--- src/rtl/day_set_ctrl.sv ---
// ---------------------------------------------------------------------------
// day_set_ctrl
//
// Holds the day-of-week index (0=Mon .. 6=Sun) for the display path.
// In RUN the day advances on the midnight tick. In SET the user adjusts the
// day with up/down buttons while the display blinks. SET mode is left with
// another set press, or on its own after TIMEOUT idle cycles.
//
// Ports:
//   clk        system clock, all state changes on the rising edge
//   rst        synchronous reset, active-high
//   day_tick   one-cycle pulse at midnight
//   set_btn    debounced level; each rising edge toggles SET mode
//   up_btn     debounced level; each rising edge increments day in SET
//   down_btn   debounced level; each rising edge decrements day in SET
//   day        current day index 0..6 for the segment decoder
//   setting    1 while in SET mode
//   blank      1 = display off during the blink phase (always 0 in RUN)
//   week_wrap  one-cycle pulse when the midnight tick takes Sun to Mon
// ---------------------------------------------------------------------------
module day_set_ctrl #(
   parameter int BLINK_DIV = 25000000,
   parameter int TIMEOUT   = 250000000
) (
   input  logic       clk,
   input  logic       rst,
   input  logic       day_tick,
   input  logic       set_btn,
   input  logic       up_btn,
   input  logic       down_btn,
   output logic [2:0] day,
   output logic       setting,
   output logic       blank,
   output logic       week_wrap
);

   // Widths sized from N+1 so a divisor of 1 still gets a 1-bit counter.
   localparam int BLINK_W = $clog2(BLINK_DIV + 1);
   localparam int TMO_W   = $clog2(TIMEOUT + 1);

   localparam logic [BLINK_W-1:0] BLINK_LAST = BLINK_W'(BLINK_DIV - 1);
   localparam logic [BLINK_W-1:0] BLINK_ONE  = BLINK_W'(1);
   localparam logic [TMO_W-1:0]   TMO_LAST   = TMO_W'(TIMEOUT - 1);
   localparam logic [TMO_W-1:0]   TMO_ONE    = TMO_W'(1);

   typedef enum logic [0:0] {
      ST_RUN = 1'b0,
      ST_SET = 1'b1
   } state_t;

   state_t               state_reg,     state_next;
   logic [2:0]           day_reg,       day_next;
   logic                 blank_reg,     blank_next;
   logic                 week_wrap_reg, week_wrap_next;
   logic [BLINK_W-1:0]   blink_reg,     blink_next;
   logic [TMO_W-1:0]     tmo_reg,       tmo_next;

   // Previous button levels for rising-edge detection.
   logic set_prev_reg, up_prev_reg, down_prev_reg;

   logic set_edge, up_edge, down_edge;
   logic [2:0] day_inc, day_dec;

   assign set_edge  = set_btn  & ~set_prev_reg;
   assign up_edge   = up_btn   & ~up_prev_reg;
   assign down_edge = down_btn & ~down_prev_reg;

   // Modulo-7 neighbours of the current day; 7 is never produced.
   assign day_inc = (day_reg == 3'd6) ? 3'd0 : day_reg + 3'd1;
   assign day_dec = (day_reg == 3'd0) ? 3'd6 : day_reg - 3'd1;

   // -----------------------------------------------------------------------
   // State register
   // -----------------------------------------------------------------------
   always_ff @(posedge clk) begin
      if (rst) begin
         state_reg     <= ST_RUN;
         day_reg       <= 3'd0;
         blank_reg     <= 1'b0;
         week_wrap_reg <= 1'b0;
         blink_reg     <= '0;
         tmo_reg       <= '0;
         // Seeded high so a button held through reset gives no edge.
         set_prev_reg  <= 1'b1;
         up_prev_reg   <= 1'b1;
         down_prev_reg <= 1'b1;
      end else begin
         state_reg     <= state_next;
         day_reg       <= day_next;
         blank_reg     <= blank_next;
         week_wrap_reg <= week_wrap_next;
         blink_reg     <= blink_next;
         tmo_reg       <= tmo_next;
         set_prev_reg  <= set_btn;
         up_prev_reg   <= up_btn;
         down_prev_reg <= down_btn;
      end
   end

   // -----------------------------------------------------------------------
   // Next-state logic
   // -----------------------------------------------------------------------
   always_comb begin
      state_next     = state_reg;
      day_next       = day_reg;
      blank_next     = blank_reg;
      week_wrap_next = 1'b0;
      blink_next     = blink_reg;
      tmo_next       = tmo_reg;

      case (state_reg)
         ST_RUN: begin
            blank_next = 1'b0;
            blink_next = '0;
            tmo_next   = '0;
            // Tick is applied even when a set edge arrives in the same
            // cycle; the mode change happens on top of it.
            if (day_tick) begin
               day_next       = day_inc;
               week_wrap_next = (day_reg == 3'd6);
            end
            if (set_edge) begin
               state_next = ST_SET;
            end
         end

         ST_SET: begin
            // Simultaneous up and down cancel. Midnight ticks are dropped.
            if (up_edge && !down_edge) begin
               day_next = day_inc;
            end else if (down_edge && !up_edge) begin
               day_next = day_dec;
            end

            if (blink_reg == BLINK_LAST) begin
               blink_next = '0;
               blank_next = ~blank_reg;
            end else begin
               blink_next = blink_reg + BLINK_ONE;
            end

            if (set_edge) begin
               state_next = ST_RUN;
               blank_next = 1'b0;
               blink_next = '0;
               tmo_next   = '0;
            end else if (up_edge || down_edge) begin
               tmo_next = '0;
            end else if (tmo_reg == TMO_LAST) begin
               state_next = ST_RUN;
               blank_next = 1'b0;
               blink_next = '0;
               tmo_next   = '0;
            end else begin
               tmo_next = tmo_reg + TMO_ONE;
            end
         end

         default: begin
            state_next = ST_RUN;
         end
      endcase
   end

   assign day       = day_reg;
   assign setting   = (state_reg == ST_SET);
   assign blank     = blank_reg;
   assign week_wrap = week_wrap_reg;

endmodule

--- config.mk ---
export PLATFORM = ihp-sg13g2
export DESIGN_NAME = day_set_ctrl
export DESIGN_NICKNAME = d
export VERILOG_FILES = /design/src/rtl/day_set_ctrl.sv
export SDC_FILE = /design/constraint.sdc
export NUM_CORES = 1
export LEC_CHECK = 0
export BUFFER_PORTS_ARGS = -buffer_cell sg13g2_buf_4
export CELL_PAD_IN_SITES_DETAIL_PLACEMENT = 1
export CELL_PAD_IN_SITES_GLOBAL_PLACEMENT = 1
export CORE_ASPECT_RATIO = 0.6
export CORE_MARGIN = 20
export CORE_UTILIZATION = 50
export DETAILED_ROUTE_END_ITERATION = 8
export PLACE_DENSITY = 0.85
export SYNTH_ARGS = -nofsm -noshare
export SYNTH_HDL_FRONTEND = slang
export SYNTH_SLANG_ARGS = --single-unit
--- constraint.sdc ---
create_clock -name clk -period 1.77 [get_ports clk]
set_input_delay 0.354 -clock clk [delete_from_list [all_inputs] [get_ports clk]]
set_output_delay 0.354 -clock clk [all_outputs]
set_load 0.1 [all_outputs]
# Word-level counts from Yosys, hierarchy flattened
# Index checks and enable logic that the tools add are counted.
# word_totals
ff_bits	62
output_inout_bits	6
# classes
n_addsub	4
n_eq_ne	5
muxes	25
bitwise	9
n_reduce_logical	8
# op_table
operator	n
25-bit two-way mux	4
28-bit two-way mux	3
28-bit one-hot mux with 2 select lines	1
25-bit one-hot mux with 2 select lines	1
28-bit by 1-bit adder with 28-bit output, second input constant	1
28-bit equality test, second input constant	1
25-bit by 1-bit adder with 25-bit output, second input constant	1
25-bit equality test, second input constant	1
3-bit two-way mux	5
1-bit two-way mux	8
1-bit inverter	6
3-bit one-hot mux with 2 select lines	1
1-bit one-hot mux with 2 select lines	2
3-bit by 1-bit adder with 3-bit output, second input constant	1
1-bit bitwise AND	3
3-bit equality test, second input constant	1
3-bit logical NOT	1
3-bit by 1-bit != test with 1-bit output, second input constant	1
3-bit OR reduction	1
3-bit by 1-bit subtractor with 3-bit output, second input constant	1
1-bit logical AND	2
1-bit logical NOT	2
2-bit != test, second input constant	1
2-bit AND reduction	1
1-bit logical OR	1

# Logic depth before layout (Yosys ltp)
# Gate-level depths: netlist of run 1.
# depth
word_depth	7
mapped_depth	7
ltp_nobuf	5

# Worst setup path after synthesis of run 1
# No wires, ideal clock.
# synth_path
path_type	reg2reg
startpoint	reg state_reg, in the netlist setting
endpoint	reg tmo_reg[10]
t_arrival_ns	1.253
required_ns	1.649
setup_slack_ns	0.395
stages_incl_launch_ff	8
path_buffers	2
synth_period_minus_slack_ns	1.375
path_cell_list	dfrbpq_1 -> nor2b_1 -> and2_1 -> nand2_1 -> nand2b_1 -> buf_1 -> buf_2 -> nor2_1
# synth_via
elab_chain_cells	2
# synth_rtl
element	line	source
from (decl)	51	state_t state_reg, state_next;
from (signal assigned)	88	state_reg <= state_next;
1-bit inverter	n/a	
28-bit one-hot mux with 2 select lines *	111	case (state_reg)
to (signal assigned)	93	tmo_reg <= tmo_next;
to (decl)	56	logic [TMO_W-1:0] tmo_reg, tmo_next;
# Mark *: on every way between the ends. The rest lies on a longest branch, timed or not.
# A chain may end at the register's enable or synchronous reset.

# Worst setup path after layout of run 1
# layout_path
startpoint	reg tmo_reg[2]
endpoint	reg state_reg, in the netlist setting
# layout_via
elab_chain_cells	5
# layout_rtl
element	line	source
28-bit equality test	149	end else if (tmo_reg == TMO_LAST) begin
1-bit two-way mux	149	
1-bit two-way mux	147	end else if (up_edge || down_edge) begin
1-bit two-way mux	142	if (set_edge) begin
1-bit one-hot mux with 2 select lines	111	
# Every way passes these cells.

==> impl_metrics.sql, run 1 <==
INSERT INTO impl_metrics (metric_group, metric, value, unit) VALUES
('floorplan', 'floorplan.rows', '21', ''),
('clocking', 'cts_setup_buffers', '0', ''),
('drt', 'viasPerCell', '5.57', ''),
('clocking', 'cts-buffers-inserted', '17', ''),
('grt', 'grt_max_degree', '17', ''),
('critical_path', 'critPathMostFrequentCell', 'sg13g2_nand4_1', ''),
('grt', 'gr-total-overflow', '0', ''),
('hold_path', 'timing.hold.worst.class', 'primary input to flop', ''),
('sta', 'grt_setup_unrepaired', 'false', ''),
('critical_path', 'cpLargestDelayFamily', 'simple AND/OR/NAND/NOR gates', ''),
('cells_and_area', 'n_antenna_cell', '0', ''),
('pwr', 'leakagePower', '241', 'nW'),
('critical_path', 'setup.worst_path.class', 'flop to flop', ''),
('grt', 'gr_usage_total', '6.39', '%'),
('floorplan', 'taps', '0', ''),
('placement', 'placed_cells', '408', ''),
('drt', 'drcViolationCount', '0', ''),
('cells_and_area', 'final_core_util', '62.1', '%'),
('synth', 'synth.area.top_cells', 'sg13g2_dfrbpq_1 (53%), sg13g2_nor2_1 (7.7%), sg13g2_xor2_1 (7.1%)', ''),
('synth', 'synth.ff_latch_count', '62', ''),
('sta', 'finalWorstPathRequiredPeriod', '1520', 'ps'),
('cells_and_area', 'nFillCells', '719', ''),
('outcome', 'status', 'finished with violations', ''),
('outcome', 'failed_checks', 'max-fanout violations', ''),
('synth', 'synth_top_area_cell', 'sg13g2_dfrbpq_1', ''),
('sta', 'timing.fmax', '659', 'MHz'),
('clocking', 'cts_root_buf', 'sg13g2_buf_4', ''),
('clocking', 'hold_buffer_count_at_cts', '0', ''),
('cells_and_area', 'cell_area_after_layout', '0.00679', 'mm^2'),
('drt', 'wl_per_cell', '22.5', 'um'),
('placement', 'routabilityCongestion', '0.453', ''),
('sta', 'setup_tns_final', '0', 'ps'),
('cells_and_area', 'final_nets', '433', ''),
('cells_and_area', 'syn_to_final_growth', '18.2', '%'),
('synth', 'yosysWarnings', '1', ''),
('pwr', 'ir_worst_vdd', '2.54', 'mV'),
('drt', 'antenna_left', '0', ''),
('pwr', 'total_power', '3.07', 'mW'),
('placement', 'dpl-instance-area', '0.00638', 'mm^2'),
('drt', 'routed_length_on_metal4', '133', 'um'),
('cells_and_area', 'largest_reg_flops', '28', ''),
('sta', 'worst_slew_margin_rel', '86.5', '%'),
('sta', 'finalHoldViolCount', '0', ''),
('critical_path', 'timing.critical_path.from_type', 'flop', ''),
('drt', 'metal3WireLength', '4.48', 'mm'),
('sta', 'clock_skew', '4.62', 'ps'),
('clocking', 'clkTransAtPathRegs', '30', 'ps'),
('sta', 'worst_setup_slack_final', '251', 'ps'),
('drt', 'detail_route.first_pass.iterations', '4', ''),
('clocking', 'cts_tree', 'built', ''),
('critical_path', 'max_stage_delay', '300', 'ps'),
('cells_and_area', 'layout-drive-gt1-share', '8.67', '%'),
('critical_path', 'critical_path.n_buffers_inverters', '1', ''),
('sta', 'max_slew.worst_pin.slew', '338', 'ps'),
('clocking', 'total_of_cells_resized_after_clock_tree_synthesis', '0', ''),
('sta', 'drv_fanout', '1', ''),
('placement', 'hpwlAfterDp', '7.31', 'mm'),
('critical_path', 'critPathArrivalTime', '1730', 'ps'),
('clocking', 'max-clock-path-buffers', '2', ''),
('critical_path', 'critPathRequiredTime', '1980', 'ps'),
('critical_path', 'endpoint_kind', 'flop', ''),
('clocking', 'clk-insertion-delay-late', '330', 'ps'),
('grt', 'via_count_of_the_first_global_routing_pass', '2563', ''),
('synth', 'yosysTopAreaCellShare', '52.9', '%'),
('pwr', 'cellPowerDensity', '453', 'mW/mm^2'),
('floorplan', 'coreArea', '0.0109', 'mm^2'),
('critical_path', 'path_cells', 'nand4_1 > nor4_1 > nand4_1 > nand2_1 > buf_2 > o21ai_1', ''),
('critical_path', 'critical-path-slowest-cell', 'sg13g2_nor4_1', ''),
('floorplan', 'height_of_the_die', '123', 'um'),
('critical_path', 'critical_path.max_fanout', '8', ''),
('grt', 'grt_first_pass_wirelength', '16.0', 'mm');
-- synthesized netlist by cell type (all sizes together) --
library cell	n
or3	1
inv	12
nor4	9
buf	9
a21oi	4
o21ai	4
and3	2
or2	7
or4	2
dfrbpq	62
nand2	17
nor2b	6
a221oi	1
and2	10
a22oi	1
a21o	2
and4	6
nand4	18
mux2	2
nand2b	4
nand3	24
nor3	13
nor2	62
xor2	28
xnor2	24
tiehi	1
-- placed cells by master (no fill, tap or decap), drive strengths merged, types with 6 or more instances in the layout --
cell type	instances
and4	6
and2	10
dfrbpq	62
nand3	24
xor2	28
inv	14
tiehi	62
or2	7
nand4	18
nor2	62
nand2	17
nor3	13
nor4	9
xnor2	24
nor2b	6
buf	42
-- power by group --
group | internal [mW] | switching, mW
sequential | 1.90 | 0.00568
clock | 0.683 | 0.381
combinational | 0.0311 | 0.0688
-- worst reg2reg max path, stage by stage, from the launching register on --
cell             delay, ps
sg13g2_dfrbpq_1        230
sg13g2_nand4_1         200
sg13g2_nor4_1          300
sg13g2_nand4_1         220
sg13g2_nand2_1         220
sg13g2_buf_2           180
sg13g2_o21ai_1          60
-- layer usage --
metal   vias up  global-route usage, %
Metal1     1301                      -
Metal2     1055                   15.6
Metal3       24                   10.5
Metal4        0                      0
Metal5        -                      0
-- logic make-up (layout without fill, tap and decap cells) --
family	after synthesis	after routing	synth area share [%]
and+or+nand+nor	181	181	28.5
buffers and inverters	21	56	2.56
xor gates and xnor gates	52	52	13.1
DFF	62	62	52.9
other	1	62	0.126
AOI/OAI and AO/OA	12	12	2.15
muxes	2	2	0.632
-- path summary, 6_finish.rpt --
| check | startpoint | to | slack, ps | depth (start not counted) |
|---|---|---|---|---|
| setup / recovery | tmo_reg[2] | setting | 250 | 6 |
| hold reg to reg | tmo_reg[0] | tmo_reg[0] | 320 | 1 |
| setup reg to reg | tmo_reg[2] | setting | 250 | 6 |
| hold / removal | set_btn | set_prev_reg | 210 | 2 |
-- area by class of cell --
| type | count | area (um^2) | area share, % |
|---|---|---|---|
| clock buffers | 17 | 392 | 5.78 |
| clock inverters | 2 | 10.9 | 0.160 |
| inverters | 12 | 65.3 | 0.963 |
| multi-input cells | 247 | 2550 | 37.6 |
| flip-flops and latches | 62 | 3040 | 44.8 |
| tie cells | 62 | 450 | 6.63 |
| repair buffers | 25 | 279 | 4.12 |
Note: power is estimated with default switching activity, not from simulation.
==> run 2: changes to the inputs <==
- CORE_UTILIZATION: 50 -> 51
- CTS_BUF_LIST: not set -> sg13g2_buf_4
- PLACE_DENSITY: 0.85 -> 0.86
==> run 2 against run 1 <==
Effect of this change:
- the flow still finishes with violations (max-fanout violations)
- combinational power decreased by 2%
- final cell count fell by 0.23%
- flip-flop and latch count stayed put
- clock-buffer cell count unchanged
- total power shrank 12%
==> impl_metrics.sql, run 2 (same netlist as run 1, synthesis figures left out) <==
INSERT INTO impl_metrics (metric_group, metric, value, unit) VALUES
('floorplan', 'start_util', '52.9', '%'),
('sta', 'timing.fmax', '666', 'MHz'),
('clocking', 'hold_buffer_count_at_cts', '0', ''),
('critical_path', 'critical_path.n_buffers_inverters', '1', ''),
('sta', 'grt_setup_unrepaired', 'false', ''),
('clocking', 'clk-insertion-delay-late', '280', 'ps'),
('floorplan', 'height_of_the_die', '122', 'um'),
('critical_path', 'path_cells', 'nand4_1 > nor4_1 > nand4_1 > nand3_1 > buf_1 > nor2_1', ''),
('critical_path', 'rr_startpoint', 'tmo_reg[1]', ''),
('critical_path', 'cpLargestDelayFamily', 'simple AND/OR/NAND/NOR gates', ''),
('critical_path', 'max_stage_delay', '250', 'ps'),
('floorplan', 'io-pin-count', '12', ''),
('cells_and_area', 'cell_area_after_layout', '0.00663', 'mm^2'),
('grt', 'grt_util_metal2', '15.5', '%'),
('grt', 'gr-total-overflow', '0', ''),
('drt', 'detail_route.iter0.violations', '117', ''),
('drt', 'detail_route.first_pass.iterations', '4', ''),
('cells_and_area', 'fin_cells', '426', ''),
('floorplan', 'die_w', '177', 'um'),
('drt', 'wl_per_cell', '22.4', 'um'),
('critical_path', 'critical_path.max_fanout', '8', ''),
('clocking', 'cts-htree-levels', '4', ''),
('critical_path', 'rrSetupSlack', '270', 'ps'),
('sta', 'finalWorstPathRequiredPeriod', '1500', 'ps'),
('cells_and_area', 'syn_to_final_growth', '15.5', '%'),
('drt', 'vias', '2364', ''),
('cells_and_area', 'nFillCells', '721', ''),
('sta', 'setup_failing_eps_final', '0', ''),
('grt', 'busiest_layer', 'Metal2', ''),
('clocking', 'cts_setup_buffers', '0', ''),
('clocking', 'clkSinkCount', '62', ''),
('cells_and_area', 'largest_reg_flops', '28', ''),
('pwr', 'cellPowerDensity', '406', 'mW/mm^2'),
('grt', 'grtUsagemetal4', '0', '%'),
('clocking', 'max-clock-path-buffers', '2', ''),
('sta', 'worst_slew_margin_rel', '84.8', '%'),
('critical_path', 'timing.critical_path.from_type', 'flop', ''),
('pwr', 'leakagePower', '244', 'nW'),
('cells_and_area', 'n_antenna_cell', '0', ''),
('cells_and_area', 'layout-drive-gt1-share', '8.45', '%'),
('grt', 'antenna_found_initial', '0', ''),
('sta', 'worst_setup_slack_final', '269', 'ps'),
('cells_and_area', 'layout_common_cells', 'sg13g2_dfrbpq_1 (62), sg13g2_tiehi (62), sg13g2_nor2_1 (61)', ''),
('floorplan', 'floorplan.rows', '21', ''),
('grt', 'grt_util_metal3', '10.9', '%'),
('sta', 'slew_viol_final', '0', ''),
('pwr', 'ir_worst_vdd', '3.67', 'mV'),
('grt', 'via_count_of_the_first_global_routing_pass', '2599', ''),
('sta', 'finalHoldViolCount', '0', ''),
('clocking', 'cts_tree', 'built', ''),
('sta', 'period_share', '84.8', '%'),
('cells_and_area', 'final_core_util', '61.1', '%'),
('placement', 'io_buffer_count', '11', ''),
('drt', 'viasPerCell', '5.55', ''),
('sta', 'drv_fanout', '1', ''),
('grt', 'grt_max_degree', '17', ''),
('outcome', 'failed_checks', 'max-fanout violations', ''),
('drt', 'detail_route.wirelength', '9.55', 'mm'),
('hold_path', 'timing.hold.worst_path_depth', '3', ''),
('critical_path', 'critPathRequiredTime', '1930', 'ps'),
('hold_path', 'hold_path.startpoint', 'day_tick', ''),
('drt', 'antenna_left', '0', ''),
('floorplan', 'coreArea', '0.0109', 'mm^2'),
('clocking', 'cts_root_buf', 'sg13g2_buf_4', ''),
('grt', 'grt_first_pass_wirelength', '15.7', 'mm'),
('critical_path', 'worstReg2RegEnd', 'blink_reg[13]', ''),
('floorplan', 'fp.dieArea', '0.0216', 'mm^2'),
('critical_path', 'setup.worst_path.class', 'flop to flop', ''),
('critical_path', 'worst_reg2reg_path_depth', '6', ''),
('sta', 'max_slew.worst_pin.slew', '382', 'ps'),
('hold_path', 'hold-path-endpoint', 'week_wrap', ''),
('drt', 'drcViolationCount', '0', ''),
('critical_path', 'critPathArrivalTime', '1660', 'ps'),
('placement', 'placed_cells', '407', ''),
('clocking', 'clkTransAtPathRegs', '40', 'ps'),
('sta', 'setup_tns_final', '0', 'ps'),
('pwr', 'total_power', '2.69', 'mW'),
('grt', 'gr_usage_total', '6.45', '%'),
('outcome', 'status', 'finished with violations', ''),
('critical_path', 'endpoint_kind', 'flop', ''),
('floorplan', 'taps', '0', ''),
('job', 'drv.max_cap_violation_count', '0', ''),
('placement', 'routabilityCongestion', '0.453', ''),
('clocking', 'cts-buffers-inserted', '17', ''),
('placement', 'hpwlAfterDp', '7.18', 'mm'),
('critical_path', 'critPathMostFrequentCell', 'sg13g2_nand4_1', ''),
('sta', 'hold_ws', '254', 'ps'),
('cells_and_area', 'final_nets', '432', ''),
('sta', 'clock_skew', '6.98', 'ps'),
('placement', 'dpl-instance-area', '0.00637', 'mm^2'),
('clocking', 'total_of_cells_resized_after_clock_tree_synthesis', '0', ''),
('critical_path', 'critical-path-slowest-cell', 'sg13g2_nor4_1', ''),
('placement', 'post_place_setup_slack', '274', 'ps'),
('hold_path', 'timing.hold.worst.class', 'primary input to flop', '');
==> run 2: changes by cell type in the layout (fill, tap and decap cells not counted) <==
cell,before,now
sg13g2_buf_4,14,30
sg13g2_buf_8,16,0
sg13g2_buf_2,2,1
==> run 2: final cells by class <==
| cell class | instances | area (um^2) | share of cell area [%] |
|---|---|---|---|
| Multi-Input combinational cell | 247 | 2550 | 38.5 |
| Clock inverter | 2 | 10.9 | 0.164 |
| Inverter | 12 | 65.3 | 0.985 |
| Tie cell | 62 | 450 | 6.79 |
| Timing Repair Buffer | 24 | 270 | 4.08 |
| Clock buffer | 17 | 247 | 3.72 |
| Sequential cell | 62 | 3040 | 45.8 |
==> run 2: worst max-delay path by stage <==
stage / start / endpoint / slack (ps) / cells after the start
3_3_place_gp: tmo_reg[1] / setting / 300 / 6
2_1_floorplan: setting / tmo_reg[10] / 400 / 7
6_report: tmo_reg[1] / blink_reg[13] / 270 / 6
3_5_place_dp: tmo_reg[0] / blink_reg[10] / 270 / 6
4_1_cts: tmo_reg[1] / blink_reg[13] / 230 / 6
5_1_grt: tmo_reg[1] / blink_reg[13] / 10 / 6
==> run 2: worst min-delay path, cell delays in order <==
cell,delay (ps)
sg13g2_buf_4,60
sg13g2_inv_1,50
sg13g2_nor4_1,50
==> run 2: where the power goes <==
| group | switching (mW) | internal (mW) | total (mW) |
|---|---|---|---|
| clock | 0.336 | 0.352 | 0.688 |
| combinational | 0.0674 | 0.0308 | 0.0982 |
| sequential | 0.00583 | 1.90 | 1.90 |
| total | 0.409 | 2.28 | 2.69 |
==> run 2: routing by layer <==
metal	part of all wire, %	wire (um)
Metal4	0.63	60
Metal5	0	0
Metal2	52	4970
Metal3	47	4520
